File: src/rtl/seg_pkg.sv
// Shared definitions for the result display: FSM encoding, segment codes,
// the decimal range limit and a digit-to-segment helper.
package seg_pkg;

   // Controller state encoding
   localparam logic [2:0] ST_IDLE   = 3'd0;
   localparam logic [2:0] ST_LOAD   = 3'd1;
   localparam logic [2:0] ST_CONV_X = 3'd2;
   localparam logic [2:0] ST_CONV_Y = 3'd3;
   localparam logic [2:0] ST_COMMIT = 3'd4;

   typedef enum logic [2:0] {
      IDLE   = ST_IDLE,
      LOAD   = ST_LOAD,
      CONV_X = ST_CONV_X,
      CONV_Y = ST_CONV_Y,
      COMMIT = ST_COMMIT
   } state_t;

   // Active-low segment patterns, bit order {g,f,e,d,c,b,a}
   localparam logic [6:0] SEG_0    = 7'h40;
   localparam logic [6:0] SEG_1    = 7'h79;
   localparam logic [6:0] SEG_2    = 7'h24;
   localparam logic [6:0] SEG_3    = 7'h30;
   localparam logic [6:0] SEG_4    = 7'h19;
   localparam logic [6:0] SEG_5    = 7'h12;
   localparam logic [6:0] SEG_6    = 7'h02;
   localparam logic [6:0] SEG_7    = 7'h78;
   localparam logic [6:0] SEG_8    = 7'h00;
   localparam logic [6:0] SEG_9    = 7'h10;
   localparam logic [6:0] SEG_DASH = 7'h3F;

   // Largest value that fits in four decimal digits
   localparam int unsigned BCD_LIMIT = 9999;

   function automatic logic [6:0] seg_encode(input logic [3:0] d);
      logic [6:0] s;
      case (d)
         4'd0:    s = SEG_0;
         4'd1:    s = SEG_1;
         4'd2:    s = SEG_2;
         4'd3:    s = SEG_3;
         4'd4:    s = SEG_4;
         4'd5:    s = SEG_5;
         4'd6:    s = SEG_6;
         4'd7:    s = SEG_7;
         4'd8:    s = SEG_8;
         4'd9:    s = SEG_9;
         default: s = SEG_DASH;
      endcase
      return s;
   endfunction

endpackage

File: src/rtl/seg_result_display_bcd_dabble16.sv
// Sequential 16-bit binary to 4-digit BCD converter (double-dabble).
// A start pulse loads the operand; the next 16 cycles each perform one
// add-3/shift iteration. 'last' is high during the cycle whose edge
// finishes the conversion, 'done' is high the cycle after, when 'bcd'
// holds the result. A new start is accepted in the 'last' cycle, so two
// conversions can run back to back without a gap.
module bcd_dabble16 (
   input  logic        clk,
   input  logic        reset,
   input  logic        start,
   input  logic [15:0] data,
   output logic        last,
   output logic        done,
   output logic [15:0] bcd
);

   logic [15:0] bin_q;
   logic [15:0] work_q;
   logic [15:0] work_adj;
   logic [15:0] work_next;
   logic [15:0] bcd_q;
   logic [3:0]  cnt_q;
   logic        run_q;
   logic        done_q;

   // Add 3 to every nibble that is 5 or more, then shift in the next bit
   always_comb begin
      work_adj = work_q;
      for (int i = 0; i < 4; i++) begin
         if (work_q[4*i +: 4] >= 4'd5) work_adj[4*i +: 4] = work_q[4*i +: 4] + 4'd3;
      end
      work_next = {work_adj[14:0], bin_q[15]};
      last      = run_q && (cnt_q == 4'd15);
   end

   // Iteration registers; the finished value is parked in bcd_q so the
   // working registers can already take the next operand
   always_ff @(posedge clk) begin
      if (reset) begin
         bin_q  <= '0;
         work_q <= '0;
         bcd_q  <= '0;
         cnt_q  <= '0;
         run_q  <= 1'b0;
         done_q <= 1'b0;
      end else begin
         done_q <= last;
         if (last) bcd_q <= work_next;
         if (start) begin
            bin_q  <= data;
            work_q <= '0;
            cnt_q  <= '0;
            run_q  <= 1'b1;
         end else if (run_q) begin
            bin_q  <= {bin_q[14:0], 1'b0};
            work_q <= work_next;
            cnt_q  <= cnt_q + 4'd1;
            if (last) run_q <= 1'b0;
         end
      end
   end

   assign done = done_q;
   assign bcd  = bcd_q;

endmodule

File: src/rtl/seg_result_display.sv
// Captures the X/Y search results, converts each to four decimal digits
// and scans all eight digits onto an active-low 7-segment display.
// Handshake: Valid is a single-cycle strobe with no ready; a strobe while
// Busy is never lost but parked in a one-deep buffer where the newest
// strobe wins. Display registers only change in COMMIT, so a partially
// converted value never reaches the segments.
module seg_result_display
   import seg_pkg::*;
#(
   parameter int unsigned REFRESH_DIV = 100000,
   parameter int unsigned DATA_W      = 32
) (
   input  logic              Clk,
   input  logic              Reset,
   input  logic [DATA_W-1:0] MinX,
   input  logic [DATA_W-1:0] MinY,
   input  logic              Valid,
   output logic              Busy,
   output logic [7:0]        Anode,
   output logic [6:0]        Segment,
   output logic              DP,
   output logic [2:0]        dbg_state
);

   localparam int unsigned CNT_W = (REFRESH_DIV > 2) ? $clog2(REFRESH_DIV) : 1;

   state_t              state_q, state_d;
   logic [DATA_W-1:0]   cap_x, cap_y;
   logic [DATA_W-1:0]   pend_x, pend_y;
   logic                pending_q;
   logic                ovf_x_q, ovf_y_q;
   logic [15:0]         res_x_q;
   logic [15:0]         disp_x, disp_y;
   logic                disp_ovf_x, disp_ovf_y;

   logic                eng_start;
   logic [15:0]         eng_data;
   logic                eng_last;
   logic                eng_done;
   logic [15:0]         eng_bcd;

   logic [CNT_W-1:0]    ref_q;
   logic [2:0]          idx_q, idx_d;
   logic                wrap;
   logic [3:0]          nib;
   logic                nib_ovf;
   logic [6:0]          seg_d;
   logic [7:0]          anode_q;
   logic [6:0]          seg_q;

   bcd_dabble16 u_dabble (
      .clk   (Clk),
      .reset (Reset),
      .start (eng_start),
      .data  (eng_data),
      .last  (eng_last),
      .done  (eng_done),
      .bcd   (eng_bcd)
   );

   // State register
   always_ff @(posedge Clk) begin
      if (Reset) state_q <= IDLE;
      else       state_q <= state_d;
   end

   // Next state and converter launch; X and Y share one engine, Y is
   // started in the same cycle X finishes
   always_comb begin
      state_d   = state_q;
      eng_start = 1'b0;
      eng_data  = cap_x[15:0];
      case (state_q)
         IDLE:   if (Valid) state_d = LOAD;
         LOAD: begin
            eng_start = 1'b1;
            eng_data  = cap_x[15:0];
            state_d   = CONV_X;
         end
         CONV_X: if (eng_last) begin
            eng_start = 1'b1;
            eng_data  = cap_y[15:0];
            state_d   = CONV_Y;
         end
         CONV_Y: if (eng_last) state_d = COMMIT;
         COMMIT: state_d = (Valid || pending_q) ? LOAD : IDLE;
         default: state_d = IDLE;
      endcase
   end

   // Capture, pending buffer, overflow flags and atomic display commit
   always_ff @(posedge Clk) begin
      if (Reset) begin
         cap_x      <= '0;
         cap_y      <= '0;
         pend_x     <= '0;
         pend_y     <= '0;
         pending_q  <= 1'b0;
         ovf_x_q    <= 1'b0;
         ovf_y_q    <= 1'b0;
         res_x_q    <= '0;
         disp_x     <= '0;
         disp_y     <= '0;
         disp_ovf_x <= 1'b0;
         disp_ovf_y <= 1'b0;
      end else begin
         case (state_q)
            IDLE: if (Valid) begin
               cap_x <= MinX;
               cap_y <= MinY;
            end
            COMMIT: begin
               disp_x     <= res_x_q;
               disp_y     <= eng_bcd;
               disp_ovf_x <= ovf_x_q;
               disp_ovf_y <= ovf_y_q;
               // A strobe in this very cycle is newer than the buffer
               if (Valid) begin
                  cap_x     <= MinX;
                  cap_y     <= MinY;
                  pending_q <= 1'b0;
               end else if (pending_q) begin
                  cap_x     <= pend_x;
                  cap_y     <= pend_y;
                  pending_q <= 1'b0;
               end
            end
            default: if (Valid) begin
               pend_x    <= MinX;
               pend_y    <= MinY;
               pending_q <= 1'b1;
            end
         endcase
         if (state_q == LOAD) begin
            ovf_x_q <= (cap_x > DATA_W'(BCD_LIMIT));
            ovf_y_q <= (cap_y > DATA_W'(BCD_LIMIT));
         end
         // The X result is saved before the Y conversion overwrites it
         if (state_q == CONV_Y && eng_done) res_x_q <= eng_bcd;
      end
   end

   // Digit selection for the index that will be lit after this edge
   always_comb begin
      wrap  = (ref_q == CNT_W'(REFRESH_DIV - 1));
      idx_d = wrap ? idx_q + 3'd1 : idx_q;
      if (idx_d[2]) begin
         nib     = disp_x[{idx_d[1:0], 2'b00} +: 4];
         nib_ovf = disp_ovf_x;
      end else begin
         nib     = disp_y[{idx_d[1:0], 2'b00} +: 4];
         nib_ovf = disp_ovf_y;
      end
      seg_d = nib_ovf ? SEG_DASH : seg_encode(nib);
   end

   // Free-running refresh scan, independent of the controller
   always_ff @(posedge Clk) begin
      if (Reset) begin
         ref_q   <= '0;
         idx_q   <= '0;
         anode_q <= 8'hFE;
         seg_q   <= SEG_0;
      end else begin
         ref_q   <= wrap ? '0 : ref_q + 1'b1;
         idx_q   <= idx_d;
         anode_q <= ~(8'd1 << idx_d);
         seg_q   <= seg_d;
      end
   end

   assign Busy      = (state_q != IDLE);
   assign Anode     = anode_q;
   assign Segment   = seg_q;
   assign DP        = 1'b1;
   assign dbg_state = state_q;

endmodule

File: config.mk
export PLATFORM = ihp-sg13g2
export DESIGN_NAME = seg_result_display
export DESIGN_NICKNAME = d
export VERILOG_FILES = /design/src/rtl/seg_pkg.sv /design/src/rtl/seg_result_display_bcd_dabble16.sv /design/src/rtl/seg_result_display.sv
export SDC_FILE = /design/constraint.sdc
export NUM_CORES = 1
export LEC_CHECK = 0
export CAP_MARGIN = 30
export CELL_PAD_IN_SITES_DETAIL_PLACEMENT = 0
export CELL_PAD_IN_SITES_GLOBAL_PLACEMENT = 2
export CORE_MARGIN = 35
export CORE_UTILIZATION = 35
export DETAILED_ROUTE_END_ITERATION = 6
export DONT_BUFFER_PORTS = 1
export PLACE_DENSITY_LB_ADDON = 0.1
export SLEW_MARGIN = 15
export SYNTH_ARGS = -nofsm -noshare
export SYNTH_HDL_FRONTEND = slang
export SYNTH_HIERARCHICAL = 1
export SYNTH_SLANG_ARGS = --single-unit
File: constraint.sdc
create_clock -name Clk -period 2.1 [get_ports Clk]
set_clock_uncertainty 0.05 [all_clocks]
set_input_delay 0 -clock Clk [delete_from_list [all_inputs] [get_ports Clk]]
set_output_delay 0 -clock Clk [all_outputs]
set_load 0.01 [all_outputs]
File: ihp-sg13g2_excerpts/config.mk
# Some lines of ihp-sg13g2/config.mk
# The design's config.mk overrides what is set with ?=.
export DONT_USE_CELLS += \
sg13g2_lgcp_1 \
sg13g2_sighold \
sg13g2_slgcp_1 \
sg13g2_dfrbp_2
export IO_PLACER_V ?= Metal2
export IO_PLACER_H ?= Metal3
export MIN_ROUTING_LAYER    ?= Metal2
export MAX_ROUTING_LAYER    ?= Metal5
File: ihp-sg13g2_excerpts/tech.lef
# Some lines of ihp-sg13g2/lef/sg13g2_tech.lef
LAYER Metal2
  TYPE ROUTING ;
  DIRECTION VERTICAL ;
  PITCH 0.48 ;
  WIDTH 0.20 ;
END Metal2
LAYER Metal3
  TYPE ROUTING ;
  DIRECTION HORIZONTAL ;
  PITCH 0.42 ;
  WIDTH 0.20 ;
END Metal3
LAYER Metal4
  TYPE ROUTING ;
  DIRECTION VERTICAL ;
  PITCH 0.48 ;
  WIDTH 0.20 ;
END Metal4
LAYER Metal5
  TYPE ROUTING ;
  DIRECTION HORIZONTAL ;
  PITCH 0.42 ;
  WIDTH 0.20 ;
END Metal5
# Some lines of ihp-sg13g2/lef/sg13g2_stdcell.lef
SITE CoreSite
  CLASS CORE ;
  SIZE 0.48 BY 3.78 ;
END CoreSite
File: ihp-sg13g2_excerpts/setRC.tcl
# Some lines of ihp-sg13g2/setRC.tcl
# kohm/um and pF/um, for estimates until the routed wires are extracted.
set_layer_rc -layer Metal2 -resistance 2.53519E-03 -capacitance 1.69121E-04
set_layer_rc -layer Metal3 -resistance 1.54329E-03 -capacitance 1.82832E-04
set_layer_rc -layer Metal4 -resistance 6.31424E-04 -capacitance 1.66454E-04
set_layer_rc -layer Metal5 -resistance 6.84051E-04 -capacitance 8.57431E-05
set_wire_rc -signal -resistance 2.07259E-03 -capacitance 1.73072E-04
set_wire_rc -clock -resistance 2.48603E-03 -capacitance 1.44812E-04
File: ihp-sg13g2_excerpts/cells.lib
/* Parts of the Liberty data used for synthesis and timing (excerpt, values as in the source). It
   holds, for a selection of cell families, the type with the most instances after synthesis. Some
   cells of the worst setup path after synthesis are included. Some of that path's arcs have their
   delay table, in full. Everything else is left out. */
/* ihp-sg13g2/lib/sg13g2_stdcell_typ_1p20V_25C.lib */
library (sg13g2_stdcell_typ_1p20V_25C) {
  delay_model : table_lookup;
  capacitive_load_unit (1,pf);
  leakage_power_unit : "1pW";
  time_unit : "1ns";
  voltage_unit : "1V";
  nom_temperature : 25;
  nom_voltage : 1.2;
  operating_conditions (sg13g2_stdcell_typ_1p20V_25C) {
    process : 1;
    temperature : 25;
    voltage : 1.2;
  }
  lu_table_template (TIMING_DELAY_7x7ds1) {
    variable_1 : input_net_transition;
    variable_2 : total_output_net_capacitance;
  }
  cell (sg13g2_and3_1) {
    area : 12.7008;
    pin (X) {
      direction : "output";
      function : "(A*B*C)";
      timing () {
        related_pin : "C";
        timing_sense : positive_unate;
        timing_type : combinational;
        cell_rise (TIMING_DELAY_7x7ds1) {
          index_1 ("0.0186, 0.0966, 0.174, 0.3294, 0.6408, 1.263, 2.5074");
          index_2 ("0.001, 0.0234, 0.039, 0.0648, 0.108, 0.18, 0.3");
          values ( \
            "0.102966, 0.178324, 0.22243, 0.294124, 0.413739, 0.612853, 0.944214", \
            "0.132, 0.208011, 0.252019, 0.323793, 0.443281, 0.642261, 0.973695", \
            "0.152779, 0.230248, 0.274508, 0.346346, 0.466001, 0.665074, 0.997022", \
            "0.18448, 0.264937, 0.309197, 0.381143, 0.500783, 0.699853, 1.03113", \
            "0.230182, 0.31692, 0.361601, 0.433694, 0.553215, 0.752401, 1.08406", \
            "0.288852, 0.39, 0.4359, 0.508476, 0.62829, 0.827051, 1.15799", \
            "0.366046, 0.489932, 0.541633, 0.617824, 0.73948, 0.938305, 1.27002" \
          );
        }
      }
    }
    pin (A) {
      direction : "input";
      capacitance : 0.00253572;
      rise_capacitance : 0.0025286;
      fall_capacitance : 0.00254283;
    }
    pin (B) {
      direction : "input";
      capacitance : 0.00251441;
      rise_capacitance : 0.00255653;
      fall_capacitance : 0.00247229;
    }
    pin (C) {
      direction : "input";
      capacitance : 0.00252248;
      rise_capacitance : 0.00257661;
      fall_capacitance : 0.00246835;
    }
  }
  cell (sg13g2_dfrbpq_1) {
    area : 48.9888;
    cell_leakage_power : 510.516;
    pin (Q) {
      direction : "output";
      function : "IQ";
    }
    pin (CLK) {
      direction : "input";
      capacitance : 0.00276968;
      rise_capacitance : 0.00296935;
      fall_capacitance : 0.00253673;
    }
    pin (D) {
      direction : "input";
      capacitance : 0.00141962;
      rise_capacitance : 0.00140953;
      fall_capacitance : 0.00142972;
    }
    pin (RESET_B) {
      direction : "input";
      capacitance : 0.00508666;
      rise_capacitance : 0.00509659;
      fall_capacitance : 0.00507838;
    }
    ff (IQ,IQN) {
      clear : "RESET_B'";
      clocked_on : "CLK";
      next_state : "D";
    }
  }
  cell (sg13g2_nand2_1) {
    area : 7.2576;
    cell_leakage_power : 81.2456;
    pin (Y) {
      direction : "output";
      function : "!(A*B)";
    }
    pin (A) {
      direction : "input";
      capacitance : 0.00288593;
      rise_capacitance : 0.00292764;
      fall_capacitance : 0.00284422;
    }
    pin (B) {
      direction : "input";
      capacitance : 0.00297812;
      rise_capacitance : 0.00309603;
      fall_capacitance : 0.0028602;
    }
  }
  cell (sg13g2_nand3_1) {
    area : 9.072;
    pin (Y) {
      direction : "output";
      function : "!(A*B*C)";
      timing () {
        related_pin : "A";
        timing_sense : negative_unate;
        timing_type : combinational;
        cell_fall (TIMING_DELAY_7x7ds1) {
          index_1 ("0.0186, 0.0966, 0.174, 0.3294, 0.6408, 1.263, 2.5074");
          index_2 ("0.001, 0.0234, 0.039, 0.0648, 0.108, 0.18, 0.3");
          values ( \
            "0.0439296, 0.180243, 0.273306, 0.426913, 0.684112, 1.11264, 1.82685", \
            "0.0694206, 0.217081, 0.310674, 0.464647, 0.722055, 1.15111, 1.86538", \
            "0.0856332, 0.252329, 0.347774, 0.502035, 0.759518, 1.18809, 1.90242", \
            "0.108146, 0.311207, 0.416124, 0.575859, 0.834069, 1.2623, 1.97746", \
            "0.140848, 0.401689, 0.527262, 0.708536, 0.98259, 1.41476, 2.12781", \
            "0.187646, 0.531913, 0.692326, 0.915855, 1.23504, 1.70455, 2.43509", \
            "0.254861, 0.712685, 0.926169, 1.21319, 1.61689, 2.17871, 2.99382" \
          );
        }
      }
    }
    pin (A) {
      direction : "input";
      capacitance : 0.00287977;
      rise_capacitance : 0.00291574;
      fall_capacitance : 0.0028438;
    }
    pin (B) {
      direction : "input";
      capacitance : 0.00300949;
      rise_capacitance : 0.00311491;
      fall_capacitance : 0.00290407;
    }
    pin (C) {
      direction : "input";
      capacitance : 0.00297917;
      rise_capacitance : 0.00310025;
      fall_capacitance : 0.00285809;
    }
  }
  cell (sg13g2_nor2_1) {
    area : 7.2576;
    cell_leakage_power : 82.9235;
    pin (Y) {
      direction : "output";
      function : "!(A+B)";
    }
    pin (A) {
      direction : "input";
      capacitance : 0.00304068;
      rise_capacitance : 0.00301218;
      fall_capacitance : 0.00306918;
    }
    pin (B) {
      direction : "input";
      capacitance : 0.00291906;
      rise_capacitance : 0.00299277;
      fall_capacitance : 0.00284534;
    }
  }
}
-- Use of the excerpt's cells after synthesis
- cells by type (cell ; number ; total area (um^2)):
    nand2_1 ; 276 ; 2003.1
    dfrbpq_1 ; 273 ; 13373.9
    nor2_1 ; 218 ; 1582.2
    nand3_1 ; 16 ; 145.2
    and3_1 ; 3 ; 38.1
    other types (29) ; 710 ; 7371.3
    total ; 1496 ; 24513.8

-- Worst setup path after synthesis, arc by arc
Ideal clock, no wire load.
- path type: reg2reg
- clock arrival at the launching flip-flop: 0.0000 ns
- arcs (cell ; timing arc ; edges ; input slew (ns) ; load (pF) ; cell delay (ns) ; arrival at the output (ns)):
    dfrbpq_1 ; CLK -> Q ; rise -> rise ; 0.0000 ; 0.0138 ; 0.1847 ; 0.1847
    and4_1 ; B -> X ; rise -> rise ; 0.0665 ; 0.0077 ; 0.1706 ; 0.3553
    and2_1 ; B -> X ; rise -> rise ; 0.0572 ; 0.0039 ; 0.0950 ; 0.4503
    buf_4 ; A -> X ; rise -> rise ; 0.0306 ; 0.0226 ; 0.0950 ; 0.5453
    nand3_1 ; A -> Y ; rise -> fall ; 0.0401 ; 0.0036 ; 0.0668 ; 0.6121
    buf_4 ; A -> X ; fall -> fall ; 0.0657 ; 0.0287 ; 0.1044 ; 0.7165
    xnor2_1 ; B -> Y ; fall -> rise ; 0.0379 ; 0.0174 ; 0.1531 ; 0.8696
    a21oi_1 ; A2 -> Y ; rise -> fall ; 0.1740 ; 0.0022 ; 0.0979 ; 0.9675
    or2_1 ; B -> X ; fall -> fall ; 0.0526 ; 0.0029 ; 0.1055 ; 1.0730
    a22oi_1 ; B1 -> Y ; fall -> rise ; 0.0285 ; 0.0039 ; 0.0778 ; 1.1509
    buf_4 ; A -> X ; rise -> rise ; 0.0738 ; 0.0302 ; 0.1245 ; 1.2754
    or2_1 ; A -> X ; rise -> rise ; 0.0487 ; 0.0039 ; 0.0791 ; 1.3545
    buf_4 ; A -> X ; rise -> rise ; 0.0277 ; 0.0146 ; 0.0868 ; 1.4414
    or3_1 ; C -> X ; rise -> rise ; 0.0324 ; 0.0026 ; 0.0675 ; 1.5088
    and3_1 ; C -> X ; rise -> rise ; 0.0256 ; 0.0014 ; 0.1070 ; 1.6158
- arrival time: 1.6158 ns
- required time: 1.9319 ns
- setup slack: 0.3161 ns

==> impl_metrics.ini <==
[power]
leakagePower_nw = 2510
irDropWorstVdd_mv = 5.28
fin_total_pwr_mw = 13.3
powerDensity_nw_per_um2 = 425

[run_status]
failed_checks = negative hold slack
status = finished, violations left

[cts]
clk_latency_ns = 0.31
root_buffer = buf_8
clockBufferDepth = 3
cts_tree = done
clk_pin_slew_ns = 0.03
cts_buffers = 44
numClockSinks = 273
h-tree-depth = 3

[routing]
drt-metal2-wl_um = 30500
route.metal3.wl_um = 20900
drc = 0
antenna_left = 0
viasPerCell = 5.41
wl_um = 52100
dr_total_vias = 10835
wl_metal4_um = 675
wl_per_cell_um = 26.0
drtIter0Drc = 360
dr.pass1.iters = 4

[sta]
rsz0062_at_grt = false
fin_crit_sh = 0.914
setup_violations = 0
final.setup.tns_ns = 0
hold_violations = 13
hold_slack_ns = -0.0328
maxSlewViolCount = 0
setup_ws_ns = 0.180
finalCriticalPeriod_ns = 1.92
worst_slew_pin_slew_ns = 0.454
slew_headroom = 0.819
clock.fmax_mhz = 521
drv_fanout = 0

[hold_path]
min_path_type = primary input to flop

[worst_setup_path]
critPathKind = flop to flop
critPathTopFamily = buffers and inverters
cp_max_fo = 8
critPathRequiredTime_ns = 2.25
end_kind = flop
cpMaxStageDelayCell = dlygate4sd3_1
cp-start-kind = flop
critPathArrivalTime_ns = 2.07
cp.buffers_inverters = 3
path_cells = nor2_1 -> and2_1 -> nand2b_1 -> buf_8 -> buf_1 -> mux2_1 -> nor2_1 -> nor3_1 -> dlygate4sd3_1
cp_common_cell = nor2_1
cp_slowest_stage_delay_ns = 0.39

[logic_synthesis]
avgSynthCellArea_um2 = 16.4
yosys_warnings = 4
ys_seq_area_frac = 0.546
synth.distinct_cells = 34
synthCells = 1496
netlist_area_um2 = 24500
synth-seq-cells = 273
ys.flop_type = dfrbpq_1

[cells_and_area]
fin_area_um2 = 31300
nets = 2066
n_antenna_cell = 0
area_growth_pct = 27.7
drive_above_1_share = 0.0424
fin_util = 0.454
fill_cells = 4181
final_cell_count_no_fill = 2004

[placement]
port_buffers = 0
gp_congestion = 0.481
post-place-ws_ns = 0.0211
dpl.hpwl_um = 35700
placed_cells = 1774
place_area_um2 = 26500

[grt]
grt_pass1_vias = 11165
antenna_found_initial = 0
track_usage = 0.0588
overflow = 0
grt_pass1_wl_um = 78100
grt_max_degree = 91

[die]
ios = 87
initial_core_util = 0.355
row_count = 69
die_area_um2 = 112000
die_x_um = 335
core_um2 = 69000
nWellTaps = 0
die_y_um = 335

[flow_run]
max_cap_violations = 0
-- placed cells by master (no fill, tap or decap), types with 3 or more instances in the layout --
master	count
a21o_1	6
a21oi_1	191
a221oi_1	8
a22oi_1	16
and2_1	15
and3_1	3
and4_1	3
buf_1	125
buf_16	41
buf_2	15
buf_4	3
buf_8	12
dfrbpq_1	273
dlygate4sd3_1	154
inv_1	29
mux2_1	82
nand2_1	275
nand2b_1	29
nand3_1	16
nand3b_1	5
nand4_1	8
nor2_1	218
nor2_2	3
nor2b_1	7
nor3_1	78
nor4_1	13
o21ai_1	49
or2_1	11
or3_1	3
tiehi	274
xnor2_1	16
xor2_1	10
-- logic make-up (layout without fill, tap and decap cells) --
kind of cell	count (synthesis)	after routing	share of synthesized area
AOI/OAI and AO/OA	270	270	0.104
muxes	84	84	0.0622
other	2	274	0.000592
xor gates and xnor gates	26	26	0.0154
and+or+nand+nor	697	697	0.227
DFF	273	273	0.546
buffers and inverters	144	380	0.0455
-- layout make-up --
cell class                 count  area (um2)  share of cell area
multi-input combinational   1077       10000               0.320
sequential                   273       13400               0.427
inverter                      29         171             0.00545
tie                          274        1990              0.0635
clock buffer                  50        2070              0.0662
clock inverter                 1        5.44            0.000174
timing repair buffer         300        3670               0.117
-- power by group --
part           switching, mW  total, mW  internal, mW
Sequential             0.138       7.55          7.41
Combinational          0.542      0.996         0.454
Clock                   1.61       4.75          3.14
-- layer usage --
| layer | share of wire | vias up | global-route usage |
|---|---|---|---|
| Metal4 | 0.013 | 0 | 0.000262 |
| Metal5 | 0 | - | 0 |
| Metal1 | - | 5964 | - |
| Metal3 | 0.40 | 75 | 0.0863 |
| Metal2 | 0.59 | 4796 | 0.156 |
-- final timing paths --
check | slack, ns | end | from | depth (start not counted)
setup reg to reg | 0.18 | cap_x[16] | dbg_state[1] | 9
hold / removal | -0.03 | idx_q[0] | Reset | 2
setup / recovery | 0.18 | cap_x[16] | dbg_state[1] | 9
hold reg to reg | 0.24 | disp_x[9] | res_x_q[9] | 2
-- sequential cells by signal, summed over array words and instances (netlist names), 3 cells and up --
| name | flops |
|---|---|
| res_x_q | 16 |
| idx_q | 3 |
| ref_q | 17 |
| dbg_state | 3 |
| u_dabble/bcd | 16 |
| disp_y | 16 |
| pend_x | 32 |
| u_dabble/bin_q | 16 |
| Anode | 8 |
| cap_y | 32 |
| Segment | 7 |
| disp_x | 16 |
| cap_x | 32 |
| pend_y | 32 |
| u_dabble/cnt_q | 4 |
| u_dabble/work_q | 16 |
-- what timing repair did --
item	CTS	global route
hold buffers	154	0
endpoints found under the setup margin	0	8
setup buffers	0	2
gates resized for setup	0	10
endpoints found under the hold margin	204	0
-- cell usage after synthesis, drive strengths merged, types with 5 or more instances --
| cell type | n | area (um2) |
|---|---|---|
| inv | 29 | 171 |
| nand3b | 5 | 63.5 |
| mux2 | 84 | 1520 |
| xor2 | 10 | 145 |
| nand4 | 8 | 87.1 |
| a21o | 6 | 76.2 |
| xnor2 | 16 | 232 |
| dfrbpq | 273 | 13400 |
| or2 | 11 | 99.8 |
| a21oi | 191 | 1730 |
| nor4 | 15 | 185 |
| and2 | 17 | 156 |
| a22oi | 16 | 174 |
| nor2b | 9 | 81.6 |
| nand3 | 16 | 145 |
| nor3 | 79 | 717 |
| o21ai | 49 | 445 |
| nand2 | 276 | 2000 |
| a221oi | 8 | 116 |
| buf | 115 | 945 |
| nor2 | 221 | 1610 |
| nand2b | 29 | 263 |
(Power assumes the default switching activity.)
